`src/rtl/gate_sweep_ctrl.sv`:
```
// Gate-network sweep sequencer: walks a 6-bit vector range, settles, samples Y, counts ones.
// Optional MISR signature output enabled by defining GATE_SWEEP_SIG_EN.
module gate_sweep_ctrl #(
    parameter int unsigned SETTLE = 2,
    parameter int unsigned NIN    = 6
) (
    input  logic           clk,
    input  logic           rst_n,
    input  logic           start,
    input  logic           abort,
    input  logic [NIN-1:0] first,
    input  logic [NIN-1:0] last,
    output logic [NIN-1:0] gate_in,
    input  logic           gate_y,
    output logic           busy,
    output logic           done,
    output logic [NIN:0]   ones_cnt,
    output logic [NIN:0]   vec_cnt
`ifdef GATE_SWEEP_SIG_EN
    ,
    output logic [15:0]    sig
`endif
);

    typedef enum logic [1:0] {StIdle, StWait, StSample, StDone} state_t;

    localparam logic [3:0] SettleInit = 4'(SETTLE);

    state_t         state_q, state_d;
    logic [3:0]     cnt_q, cnt_d;
    logic [NIN-1:0] gate_q, gate_d;
    logic [NIN-1:0] last_q, last_d;
    logic [NIN:0]   ones_q, ones_d;
    logic [NIN:0]   vec_q, vec_d;
    logic           busy_q, busy_d;
    logic           done_q, done_d;
`ifdef GATE_SWEEP_SIG_EN
    logic [15:0]    sig_q, sig_d;
`endif

    always_comb begin
        state_d = state_q;
        cnt_d   = cnt_q;
        gate_d  = gate_q;
        last_d  = last_q;
        ones_d  = ones_q;
        vec_d   = vec_q;
`ifdef GATE_SWEEP_SIG_EN
        sig_d   = sig_q;
`endif
        unique case (state_q)
            StIdle: begin
                if (start) begin
                    gate_d  = first;
                    last_d  = last;
                    ones_d  = '0;
                    vec_d   = '0;
                    cnt_d   = SettleInit;
`ifdef GATE_SWEEP_SIG_EN
                    sig_d   = '0;
`endif
                    state_d = (SETTLE != 0) ? StWait : StSample;
                end
            end
            StWait: begin
                if (abort) begin
                    state_d = StIdle;
                    gate_d  = '0;
                end else if (cnt_q <= 4'd1) begin
                    state_d = StSample;
                end else begin
                    cnt_d = cnt_q - 4'd1;
                end
            end
            StSample: begin
                if (abort) begin
                    // An aborted sample is discarded entirely.
                    state_d = StIdle;
                    gate_d  = '0;
                end else begin
                    ones_d = ones_q + {{NIN{1'b0}}, gate_y};
                    vec_d  = vec_q + 1'b1;
`ifdef GATE_SWEEP_SIG_EN
                    sig_d  = {sig_q[14:0], sig_q[15] ^ sig_q[14] ^ sig_q[12] ^ sig_q[3]}
                             ^ {15'b0, gate_y};
`endif
                    if (gate_q == last_q) begin
                        state_d = StDone;
                    end else begin
                        gate_d  = gate_q + 1'b1;
                        cnt_d   = SettleInit;
                        state_d = (SETTLE != 0) ? StWait : StSample;
                    end
                end
            end
            StDone: begin
                state_d = StIdle;
            end
            default: begin
                state_d = StIdle;
            end
        endcase
        busy_d = (state_d == StWait) || (state_d == StSample);
        done_d = (state_d == StDone);
    end

    always_ff @(posedge clk or negedge rst_n) begin
        if (!rst_n) begin
            state_q <= StIdle;
            cnt_q   <= '0;
            gate_q  <= '0;
            last_q  <= '0;
            ones_q  <= '0;
            vec_q   <= '0;
            busy_q  <= 1'b0;
            done_q  <= 1'b0;
`ifdef GATE_SWEEP_SIG_EN
            sig_q   <= '0;
`endif
        end else begin
            state_q <= state_d;
            cnt_q   <= cnt_d;
            gate_q  <= gate_d;
            last_q  <= last_d;
            ones_q  <= ones_d;
            vec_q   <= vec_d;
            busy_q  <= busy_d;
            done_q  <= done_d;
`ifdef GATE_SWEEP_SIG_EN
            sig_q   <= sig_d;
`endif
        end
    end

    assign gate_in  = gate_q;
    assign busy     = busy_q;
    assign done     = done_q;
    assign ones_cnt = ones_q;
    assign vec_cnt  = vec_q;
`ifdef GATE_SWEEP_SIG_EN
    assign sig      = sig_q;
`endif

endmodule

```
`config.mk`:
```
export PLATFORM = asap7
export DESIGN_NAME = gate_sweep_ctrl
export DESIGN_NICKNAME = d
export VERILOG_FILES = /design/src/rtl/gate_sweep_ctrl.sv
export SDC_FILE = /design/constraint.sdc
export NUM_CORES = 1
export LEC_CHECK = 0
export BUFFER_PORTS_ARGS = -buffer_cell BUFx3_ASAP7_75t_R
export CAP_MARGIN = 20
export CORE_AREA = 0.5 0.5 7.5 7.7
export CORNER = WC
export CTS_BUF_LIST = BUFx16f_ASAP7_75t_R
export CTS_CLUSTER_DIAMETER = 5
export DETAILED_ROUTE_END_ITERATION = 8
export DIE_AREA = 0 0 8 8.2
export PLACE_DENSITY_LB_ADDON = 0.1
export SYNTH_ARGS = -nofsm -noshare
export SYNTH_HDL_FRONTEND = slang
export SYNTH_SLANG_ARGS = --single-unit
```
`constraint.sdc`:
```
# times in ps, capacitances in fF
create_clock -name clk -period 1079 [get_ports clk]
set_input_delay 215.8 -clock clk [delete_from_list [all_inputs] [get_ports clk]]
set_output_delay 215.8 -clock clk [all_outputs]
set_load 0.5 [all_outputs]
```
# ---- Yosys cells after proc, flatten, opt, wreduce, memory -nomap -nowiden
# Index checks and enable logic that the tools add are counted.
dict set report classes {
  n_addsub 4
  order_cmp 1
  eq_ne 14
  n_mux 22
  reduce_logical 8
}
# operator n
set ops {}
lappend ops {{7-bit case mux with 2 select lines} 2}
lappend ops {{6-bit two-way mux} 4}
lappend ops {{7-bit two-way mux} 3}
lappend ops {{4-bit two-way mux} 5}
lappend ops {{6-bit case mux with 3 select lines} 1}
lappend ops {{2-bit != test (second input constant)} 6}
lappend ops {{4-bit case mux with 3 select lines} 1}
lappend ops {{2-bit two-way mux} 5}
lappend ops {{2-bit equality test (second input constant)} 4}
lappend ops {{2-bit case mux with 4 select lines} 1}
lappend ops {{7-bit by 1-bit adder with 7-bit output} 1}
lappend ops {{7-bit by 1-bit adder with 7-bit output (second input constant)} 1}
lappend ops {{6-bit by 1-bit adder with 6-bit output (second input constant)} 1}
lappend ops {{6-bit equality test} 1}
lappend ops {{6-bit AND reduction} 1}
lappend ops {{2-bit by 1-bit equality test with 1-bit output (second input constant)} 2}
lappend ops {{4-bit by 1-bit <= comparator with 1-bit output (second input constant)} 1}
lappend ops {{4-bit AND reduction} 1}
lappend ops {{4-bit by 1-bit subtractor with 4-bit output (second input constant)} 1}
lappend ops {{3-bit != test (second input constant)} 1}
lappend ops {{3-bit AND reduction} 1}
lappend ops {{3-bit nonzero test} 1}
lappend ops {{2-bit zero test} 1}
lappend ops {{2-bit AND reduction} 1}
lappend ops {{other kinds (2)} 2}
dict set report word_totals {
  register_bits 34
  out_inout_bits 22
}

# ---- Depth between registers and ports, before layout
# Gate-level depths: netlist (run 1).
dict set report depth {
  word_depth 6
  depth_mapped 7
  ltp_nobuf 5
}

# ---- Least setup slack after synthesis (run 1)
# No wires, ideal clock.
dict set report synth_path {
  kind {input to register}
  startpoint {input abort}
  endpoint {register gate_q[4], in the netlist gate_in[4]}
  setup_time_ps 41.3
  arrival_time_ps 449.8
  setup_slack_ps 587.9
  path_stages 5
  n_path_buf 1
  cell_sequence {OR3x2 OR4x1 BUFx6f OA211x2 OAI22x1}
}
dict set report synth_between {
  elab_chain_len 2
  elab_cells_between_ends 5
  cone_classes {eq/ne (2); mux (2); reduce/logical (1)}
}
# item line
set synth_lines {}
lappend synth_lines {{from (decl)} 10} ;# input logic abort,
lappend synth_lines {{3-bit != test (no source line) (tied with other cells)} n/a}
lappend synth_lines {{4-bit AND reduction (no source line) / 6-bit case mux with 3 select lines (equally long branches)} n/a}
lappend synth_lines {{to (signal assigned)} 123} ;# gate_q <= gate_d;
lappend synth_lines {{to (decl)} 31} ;# logic [NIN-1:0] gate_q, gate_d;
# Several ways; a longest one is shown, not always the timed one.
# A chain may end at the register's enable or synchronous reset.

# ---- Final worst setup path (run 1)
# Ends and elaborated chain as after synthesis.

==> results of run 1 <==
-- through the flow --
stage               power [uW]  setup slack, ps  instances  hold WS [ps]  area (um^2)
detailed placement         108              523        306          83.5         33.6
global placement           108              526        306          82.5         33.6
floorplan                 98.0              588        226          76.5         29.8
global route               151              577        314          86.3         35.4
finish                     146              579        314          82.0         35.4
CTS                        146              581        314          83.6         35.4
-- layout by cell type, fill, tap and decap left out, types with 2 or more instances in the layout --
master	instances
OR3x1	8
AOI22x1	2
BUFx16f	5
OA211x2	6
AO221x1	2
AO21x1	11
NAND2x1	8
TIEHIx1	34
OAI22x1	3
OAI21x1	8
OR4x1	4
INVx2	4
INVx3	2
INVx1	27
AND2x2	9
DFFASRHQNx1	34
AOI21x1	7
AND3x1	13
NOR2x1	5
OR2x2	3
AO32x1	2
XOR2x2	3
XNOR2x2	9
OA21x2	5
BUFx3	38
-- logic make-up after synthesis --
kind of cell / Yosys count / share of synthesized area (%)
simple gates: 57 / 19.4
compound gates: 48 / 19.5
buf+inv: 41 / 8.69
flops: 34 / 45.4
xor+xnor: 12 / 6.79
other cells: 1 / 0.154
-- area by class of cell --
type / count / area share (%)
Inverter: 31 / 4.12
Clock buffer: 5 / 4.53
Sequential cell: 34 / 36.4
Tap cell: 52 / 4.28
Tie cell: 34 / 4.20
Clock inverter: 3 / 0.535
Timing Repair Buffer: 38 / 9.38
Multi-Input combinational cell: 117 / 36.6
-- power breakdown --
part | switching (uW) | internal, uW | total (uW)
Sequential | 10.8 | 36.4 | 47.3
Clock | 12.5 | 25.6 | 38.1
Combinational | 27.8 | 32.9 | 61.0
Total | 51.1 | 94.9 | 146
-- layer usage --
layer	part of all wire [%]	up-vias
M1	-	743
M2	37	1086
M3	53	119
M6	0	0
M7	0	-
M5	3.6	0
M4	6.9	30
-- registers in the layout, summed over array words and instances, names as in the netlist --
register and flops:
vec_cnt 7, done 1, last_q 6, cnt_q 4, state_q 2, busy 1, gate_in 6, ones_cnt 7
-- worst min path at each step --
stage                   from        to  slack, ps  cells past startpoint
floorplan           cnt_q[3]  cnt_q[3]         77                      1
global route        cnt_q[3]  cnt_q[3]         86                      1
detailed placement  cnt_q[3]  cnt_q[3]         84                      1
CTS                 cnt_q[3]  cnt_q[3]         84                      1
global placement    cnt_q[3]  cnt_q[3]         83                      1
finish              cnt_q[3]  cnt_q[3]         82                      1
==> out/summary.txt, run 1 <==
Yosys cell types: 37
Max clock buf depth: 2
Fillers: 270
Initial core utilization: 58.4%
Syn Inst Count: 193
Nets@finish: 278
Clock latency on the worst-skew pair: 54 ps
H-tree lvl count: 2
CP Launch Point: abort
Worst path cell trace: BUFx3 -> OR3x2 -> OR4x1 -> OA211x2 -> OAI22x1
M3 Use GR: 18.9%
Root buf cell: BUFx16f
Crit path kind: input port to register
Actual transition at the worst max-transition pin: 226 ps
CTS tree: done
Post-synth top area cell: DFFASRHQNx1
Async SR Flop Fraction: 100%
Vias in the first global route: 1846
Reg2reg end: gate_in[4]
Crit. End Element: register
GPL Wtd Cong: 0.531
Busiest grt layer: M2
Top Family by Delay on Critical Path: simple AND/OR/NAND/NOR gates
GRT Overall Usage: 9.50%
Post-cts repair resize count: 0
Top post-synthesis cells by area: DFFASRHQNx1 45%, XNOR2x2 5.1%, INVx1 4.2%, AND3x1 4.0%, AO21x1 3.4%
Post-Route WL: 476 um
WL/cell: 1.52 um
Final ANT Viol Nets: 0
Area Growth Syn to Fin: 24.9%
Post-synthesis register bit count: 34
Synth Warn #: 1
Iteration-0 DRC Markers: 18
Required time of the critical path: 1096 ps
Total Neg Setup Slack: 0 ps
M2 global-route usage: 21.8%
Routed via count: 1978
Die Area: 65.6 um^2
Crit path to: gate_in[4]
Share of cells above drive strength 1: 34.4%
Critical path arrival: 517 ps
Vias per inst: 6.30
Leakage: 0.378 uW
# port buffers: 38
Core footprint: 48.5 um^2
Levels on crit path: 5
R2r setup slk: 587 ps
Max Freq: 2.00 GHz
Hold Fails Final Rpt: 0
Post-CTS Hold Fix Bufs: 0
M2 WL: 175 um
# rows: 26
Mapped Area: 28.4 um^2
Placed wire-length estimate: 354 um
Multi-input gate area: 13.0 um^2
Num CTS Buffers: 5
Worst path slowest cell: OR4x1
Largest net degree at the start of global routing: 35
Final setup violation count: 0
Max VDD drop: 1180 uV
Outcome: finished, final reports clean
Worst Clk Skew: 2.83 ps
First-pass GRT wire length: 807 um
Remaining DRCs: 0
Pwr dens: 4130 mW/mm^2
DR WL M4: 33 um
Post-synth top cells: 34 x DFFASRHQNx1, 27 x INVx1, 13 x AND3x1
Top-count cell post-synth: DFFASRHQNx1
Max-cap violation count: 0
Average size of a mapped cell: 0.147 um^2
Routing usage on M4: 2.90%
DR WL M3: 250 um
Seq/Total Area, Yosys: 45.4%
Nature of the critical path startpoint: input port
First-pass iteration count of the detailed router: 2
Period Utilization, post-route: 46.3%
Min Tclk post-route: 500 ps
Reg area: 12.9 um^2
Worst Path Buf+Inv: 1
CP max stage delay: 98 ps
Clock-pin slew on the worst setup and hold paths: 14 ps
Setup Fix Bufs, Post-CTS: 0
Core Util, Final: 73.0%
Grt total ovfl: 0
Worst Hold Class: register to register
Die width: 8 um
Max Slew Vio Count: 0
Relative slew slack: 29.4%
Top-area cell type share of the netlist area: 45.4%
Critical R2R Launch: state_q[0]
Unrepaired setup endpoints after global routing: false
Top_reg_cell synth: DFFASRHQNx1
Critical Path Fanout Max: 9
Chip height: 8.20 um
R2R depth: 5
# diodes: 0
Io pins: 39
CTS Sinks: 34
(Power assumes the default switching activity.)
==> run 2, diff against run 1 <==
- CORE_AREA: 0.5 0.5 7.5 7.7 -> 0.5 0.5 7.8 8
- DIE_AREA: 0 0 8 8.2 -> 0 0 8.3 8.5
- clock period: 1079 -> 468 ps (I/O delays scaled with it)
==> out/summary.txt, run 2 (synthesis gave the netlist of run 1 again) <==
Outcome: finished, final reports clean
Routed via count: 1948
Initial core utilization: 53.8%
Setup ws final: 43.9 ps
DR WL M3: 251 um
Commonest non-fill, non-tap cells in the layout: 38 x BUFx3, 34 x DFFASRHQNx1, 34 x TIEHIx1
Max Freq: 2.36 GHz
Critical Path Fanout Max: 5
R2r setup slk: 44 ps
Max-cap violation count: 0
# diodes: 0
Clock-pin slew on the worst setup and hold paths: 14 ps
Total Neg Setup Slack: 0 ps
Max clock buf depth: 2
Die Area: 70.6 um^2
Post-CTS Hold Fix Bufs: 0
Relative slew slack: 51.2%
Num CTS Buffers: 5
Min Tclk post-route: 424 ps
Core footprint: 52.8 um^2
Pwr dens: 9430 mW/mm^2
Worst Clk Skew: 2.93 ps
CTS tree: done
Worst Hold Class: input port to asynchronous set/reset pin
Period Utilization, post-route: 90.6%
Core Util, Final: 68.3%
Io pins: 39
Actual transition at the worst max-transition pin: 156 ps
First-pass iteration count of the detailed router: 2
First-pass GRT wire length: 828 um
Chip height: 8.50 um
Worst hold slack: 65.4 ps
Unrepaired setup endpoints after global routing: false
CTS Sinks: 34
Post-Route WL: 487 um
Root buf cell: BUFx16f
DP Cell Count: 316
Nets@finish: 286
Largest net degree at the start of global routing: 35
Final setup violation count: 0
GRT Overall Usage: 9.59%
Share of cells above drive strength 1: 35.9%
Placed wire-length estimate: 365 um
DR WL M4: 38 um
Iteration-0 DRC Markers: 21
Commonest non-fill, non-tap cell in the layout: BUFx3
Remaining DRCs: 0
Leakage: 0.387 uW
Final ANT Viol Nets: 0
Crit path kind: register to register
Die width: 8.30 um
M2 WL: 181 um
WL/cell: 1.50 um
R2R depth: 6
Crit. End Element: register
Non-filler cells, final: 324
Required time of the critical path: 488 ps
Nature of the critical path startpoint: register
# rows: 27
Pre-CTS WS: 41.4 ps
Vias in the first global route: 1819
Area Growth Syn to Fin: 27.1%
GPL Wtd Cong: 0.542
Critical path arrival: 444 ps
Clock latency on the worst-skew pair: 54 ps
Post-cts repair resize count: 0
Hold Fails Final Rpt: 0
H-tree lvl count: 2
Grt total ovfl: 0
Setup Fix Bufs, Post-CTS: 0
Max VDD drop: 3570 uV
Max Slew Vio Count: 0
# port buffers: 38
Vias per inst: 6.01
## run 2: where the power goes
part / total (uW) / switching, uW / internal, uW
Combinational: 152 / 71.9 / 79.3
Clock: 86.5 / 27.8 / 58.6
Sequential: 102 / 18.1 / 83.8
Total: 340 / 118 / 222
## run 2: final cells by class
| type | count | area [um^2] |
|---|---|---|
| multi-input combinational | 117 | 13.0 |
| tie | 34 | 1.49 |
| clock buffer | 5 | 1.60 |
| sequential | 34 | 12.9 |
| clock inverter | 3 | 0.160 |
| fill | 285 | 16.7 |
| inverter | 31 | 1.46 |
| tap | 54 | 1.57 |
| timing repair buffer | 46 | 3.91 |
## run 2: path summary, 6_finish.rpt
check | from | endpoint
max reg2reg | last_q[4] | gate_in[0]
min reg2reg | cnt_q[3] | cnt_q[3]
max | last_q[4] | gate_in[0]
max in group asynchronous | rst_n | last_q[5]
min in group clk | first[5] | gate_in[5]
min | rst_n | gate_in[2]
## run 2: layer usage
metal | up-vias | GRT usage [%] | share of wire [%]
M7 | - | 0 | 0
M6 | 0 | 0 | 0
M5 | 0 | 3.39 | 3.3
M4 | 26 | 2.93 | 7.8
M3 | 97 | 19.6 | 52
M2 | 1066 | 21.1 | 37
M1 | 759 | - | -
## run 2: worst max-delay path: stages (launching register included)
cell,delay (ps)
DFFASRHQNx1,99
XOR2x2,50
AO221x1,52
OR4x1,86
BUFx2,52
AND3x1,30
AOI21x1,18
## run 2: metrics by stage
stage / instance area [um^2] / total power, uW
floorplan: 29.8 / 226
global placement: 34.3 / 252
detailed placement: 34.3 / 253
CTS: 36.0 / 341
global route: 36.0 / 352
finish: 36.0 / 340
==> run 3, diff against run 2 <==
- ABC_AREA: not set -> 1
- CORE_AREA: 0.5 0.5 7.8 8 -> 0.5 0.5 8 8.2
- DIE_AREA: 0 0 8.3 8.5 -> 0 0 8.5 8.7
==> out/summary.txt, run 3 <==
Commonest non-fill, non-tap cell in the layout: BUFx3
Crit. End Element: register
Unrepaired setup endpoints after global routing: false
Hold Fails Final Rpt: 0
Total Neg Setup Slack: 0 ps
Post-synth top cells: 34 x DFFASRHQNx1, 33 x INVx1, 28 x NAND2x1
Post-CTS Hold Fix Bufs: 0
Seq/Total Area, Yosys: 41.7%
Core footprint: 56.3 um^2
Die Area: 74.0 um^2
Vias per inst: 5.83
# rows: 28
Fillers: 306
Average size of a mapped cell: 0.137 um^2
# port buffers: 38
Final ANT Viol Nets: 0
Top-area cell type share of the netlist area: 41.7%
Post-synth top area cell: DFFASRHQNx1
Die width: 8.50 um
GRT Overall Usage: 9.42%
First-pass GRT wire length: 860 um
Required time of the critical path: 511 ps
Period Utilization, post-route: 93.2%
Combinational Power Share: 49.1%
Placed wire-length estimate: 392 um
Clock latency on the worst-skew pair: 55 ps
WL/cell: 1.41 um
Nature of the critical path startpoint: register
Pwr dens: 9800 mW/mm^2
Synth Warn #: 1
Remaining DRCs: 0
Share of cells above drive strength 1: 29.6%
Grt total ovfl: 0
Post-cts repair resize count: 0
Syn Inst Count: 225
Reg area: 12.9 um^2
Max VDD drop: 3710 uV
Worst Path Buf+Inv: 4
Min Tclk post-route: 436 ps
Sw Ratio: 40.5%
P_int: 225 uW
Yosys cell types: 30
Net Switching: 154 uW
Initial core utilization: 54.8%
Worst Clk Skew: 2.70 ps
CTS Sinks: 34
First-pass iteration count of the detailed router: 2
Actual transition at the worst max-transition pin: 161 ps
Multi-input gate area: 15.3 um^2
Num CTS Buffers: 5
Outcome: finished, final reports clean
Critical path arrival: 479 ps
Vias in the first global route: 1941
Mapped Area: 30.9 um^2
GPL Wtd Cong: 0.564
CTS tree: done
Chip height: 8.70 um
Top_reg_cell synth: DFFASRHQNx1
Top-count cell post-synth: DFFASRHQNx1
Largest net degree at the start of global routing: 35
Flop pwr share: 28.1%
Max Slew Vio Count: 0
Post-Route WL: 504 um
Top Family by Delay on Critical Path: simple AND/OR/NAND/NOR gates
Commonest non-fill, non-tap cells in the layout: 38 x BUFx3, 34 x INVx1, 34 x DFFASRHQNx1, 34 x TIEHIx1, 28 x NAND2x1
Worst path slowest cell: DFFASRHQNx1
Async SR Flop Fraction: 100%
DP Cell Count: 349
Post-synthesis register bit count: 34
Crit path kind: register to register
Iteration-0 DRC Markers: 21
M2 global-route usage: 23.9%
Critical Path Fanout Max: 9
Busiest grt layer: M2
M3 Use GR: 16.8%
Clock-pin slew on the worst setup and hold paths: 14 ps
Final setup violation count: 0
Non-filler cells, final: 357
H-tree lvl count: 2
Max Freq: 2.29 GHz
Clk pwr share: 22.8%
# diodes: 0
CP max stage delay: 128 ps
Worst path cell trace: INVx4 -> AND3x1 -> BUFx2 -> INVx3 -> NOR2x2 -> INVx5 -> NAND2x2 -> OAI21x1
Max clock buf depth: 2
Top post-synthesis cells by area: DFFASRHQNx1 42%, NAND2x1 7.9%, OAI21x1 7.9%, NOR2x1 4.8%, INVx1 4.7%
Nets@finish: 317
Max-cap violation count: 0
Worst Hold Class: input port to asynchronous set/reset pin
Setup Fix Bufs, Post-CTS: 0
Leakage: 0.404 uW
Routed via count: 2080
Relative slew slack: 49.8%
Routing usage on M4: 2.40%
Area Growth Syn to Fin: 25.2%
Root buf cell: BUFx16f
Io pins: 39
## run 3: cell count changes in the layout (fill, tap and decap cells not counted), moves of 7 or more
cell / before / now
NAND2x1: 8 / 28
OAI21x1: 8 / 21
NOR2x1: 5 / 17
XNOR2x2: 9 / 0
AND3x2: 0 / 7
OR3x1: 8 / 1
## run 3: area by class of cell
class                   count  area share [%]
multi-input cells         143            39.6
flip-flops and latches     34            33.3
repair buffers             40            8.97
inverters                  42            5.50
well taps                  56            4.22
clock buffers               5            4.15
tie cells                  34            3.84
clock inverters             3           0.415
## run 3: worst reg2reg max path: stages, from the launching register on
cell and delay (ps):
DFFASRHQNx1 128, INVx4 26, AND3x1 53, BUFx2 61, INVx3 27, NOR2x2 50
INVx5 22, NAND2x2 35, OAI21x1 23
## run 3: cells by family (layout without fill, tap and decap cells)
logic type,count (synthesis),count (layout),synth area share (%)
AND/OR/NAND/NOR,83,83,27.0
AO/OA/AOI/OAI,52,52,18.4
buffers and inverters,47,90,8.59
flip-flops,34,34,41.7
XOR/XNOR,8,8,4.20
other,1,34,0.142
## run 3: worst paths after layout
kind	from	endpoint	slack, ps	cells past startpoint
worst max-delay path	state_q[1]	gate_in[1]	32	8
worst min-delay path	rst_n	vec_cnt[6]	62	1
worst max register to register	state_q[1]	gate_in[1]	32	8
worst min register to register	ones_cnt[1]	ones_cnt[1]	87	1
max in group asynchronous	rst_n	cnt_q[0]	367	1
min in group clk	last[1]	last_q[1]	69	2
## run 3: power groups by stage
stage	sequential, uW	combinational [uW]	clock [uW]
global placement	107	185	0
global route	109	196	89.1
finish	107	186	86.4
detailed placement	108	186	0
floorplan	103	162	0
CTS	107	187	87.2
## run 3: stage by stage
stage	worst slack [ps]	total power (uW)	hold slack, ps	instance area (um^2)	util, %
6_report	31.6	379	62.1	38.7	68.7
5_1_grt	15.6	394	69.2	38.7	68.7
4_1_cts	32.8	381	66.7	38.7	68.7
3_5_place_dp	35.0	294	86.5	36.9	65.5
3_3_place_gp	42.4	293	84.8	36.9	65.5
2_1_floorplan	65.5	265	65.4	32.3	-
## run 3: layer usage
layer  vias up  wire [um]
M1         821          -
M2        1118        196
M3         109        246
M4          32         39
M5           0         21
M6           0          0
M7           -          0
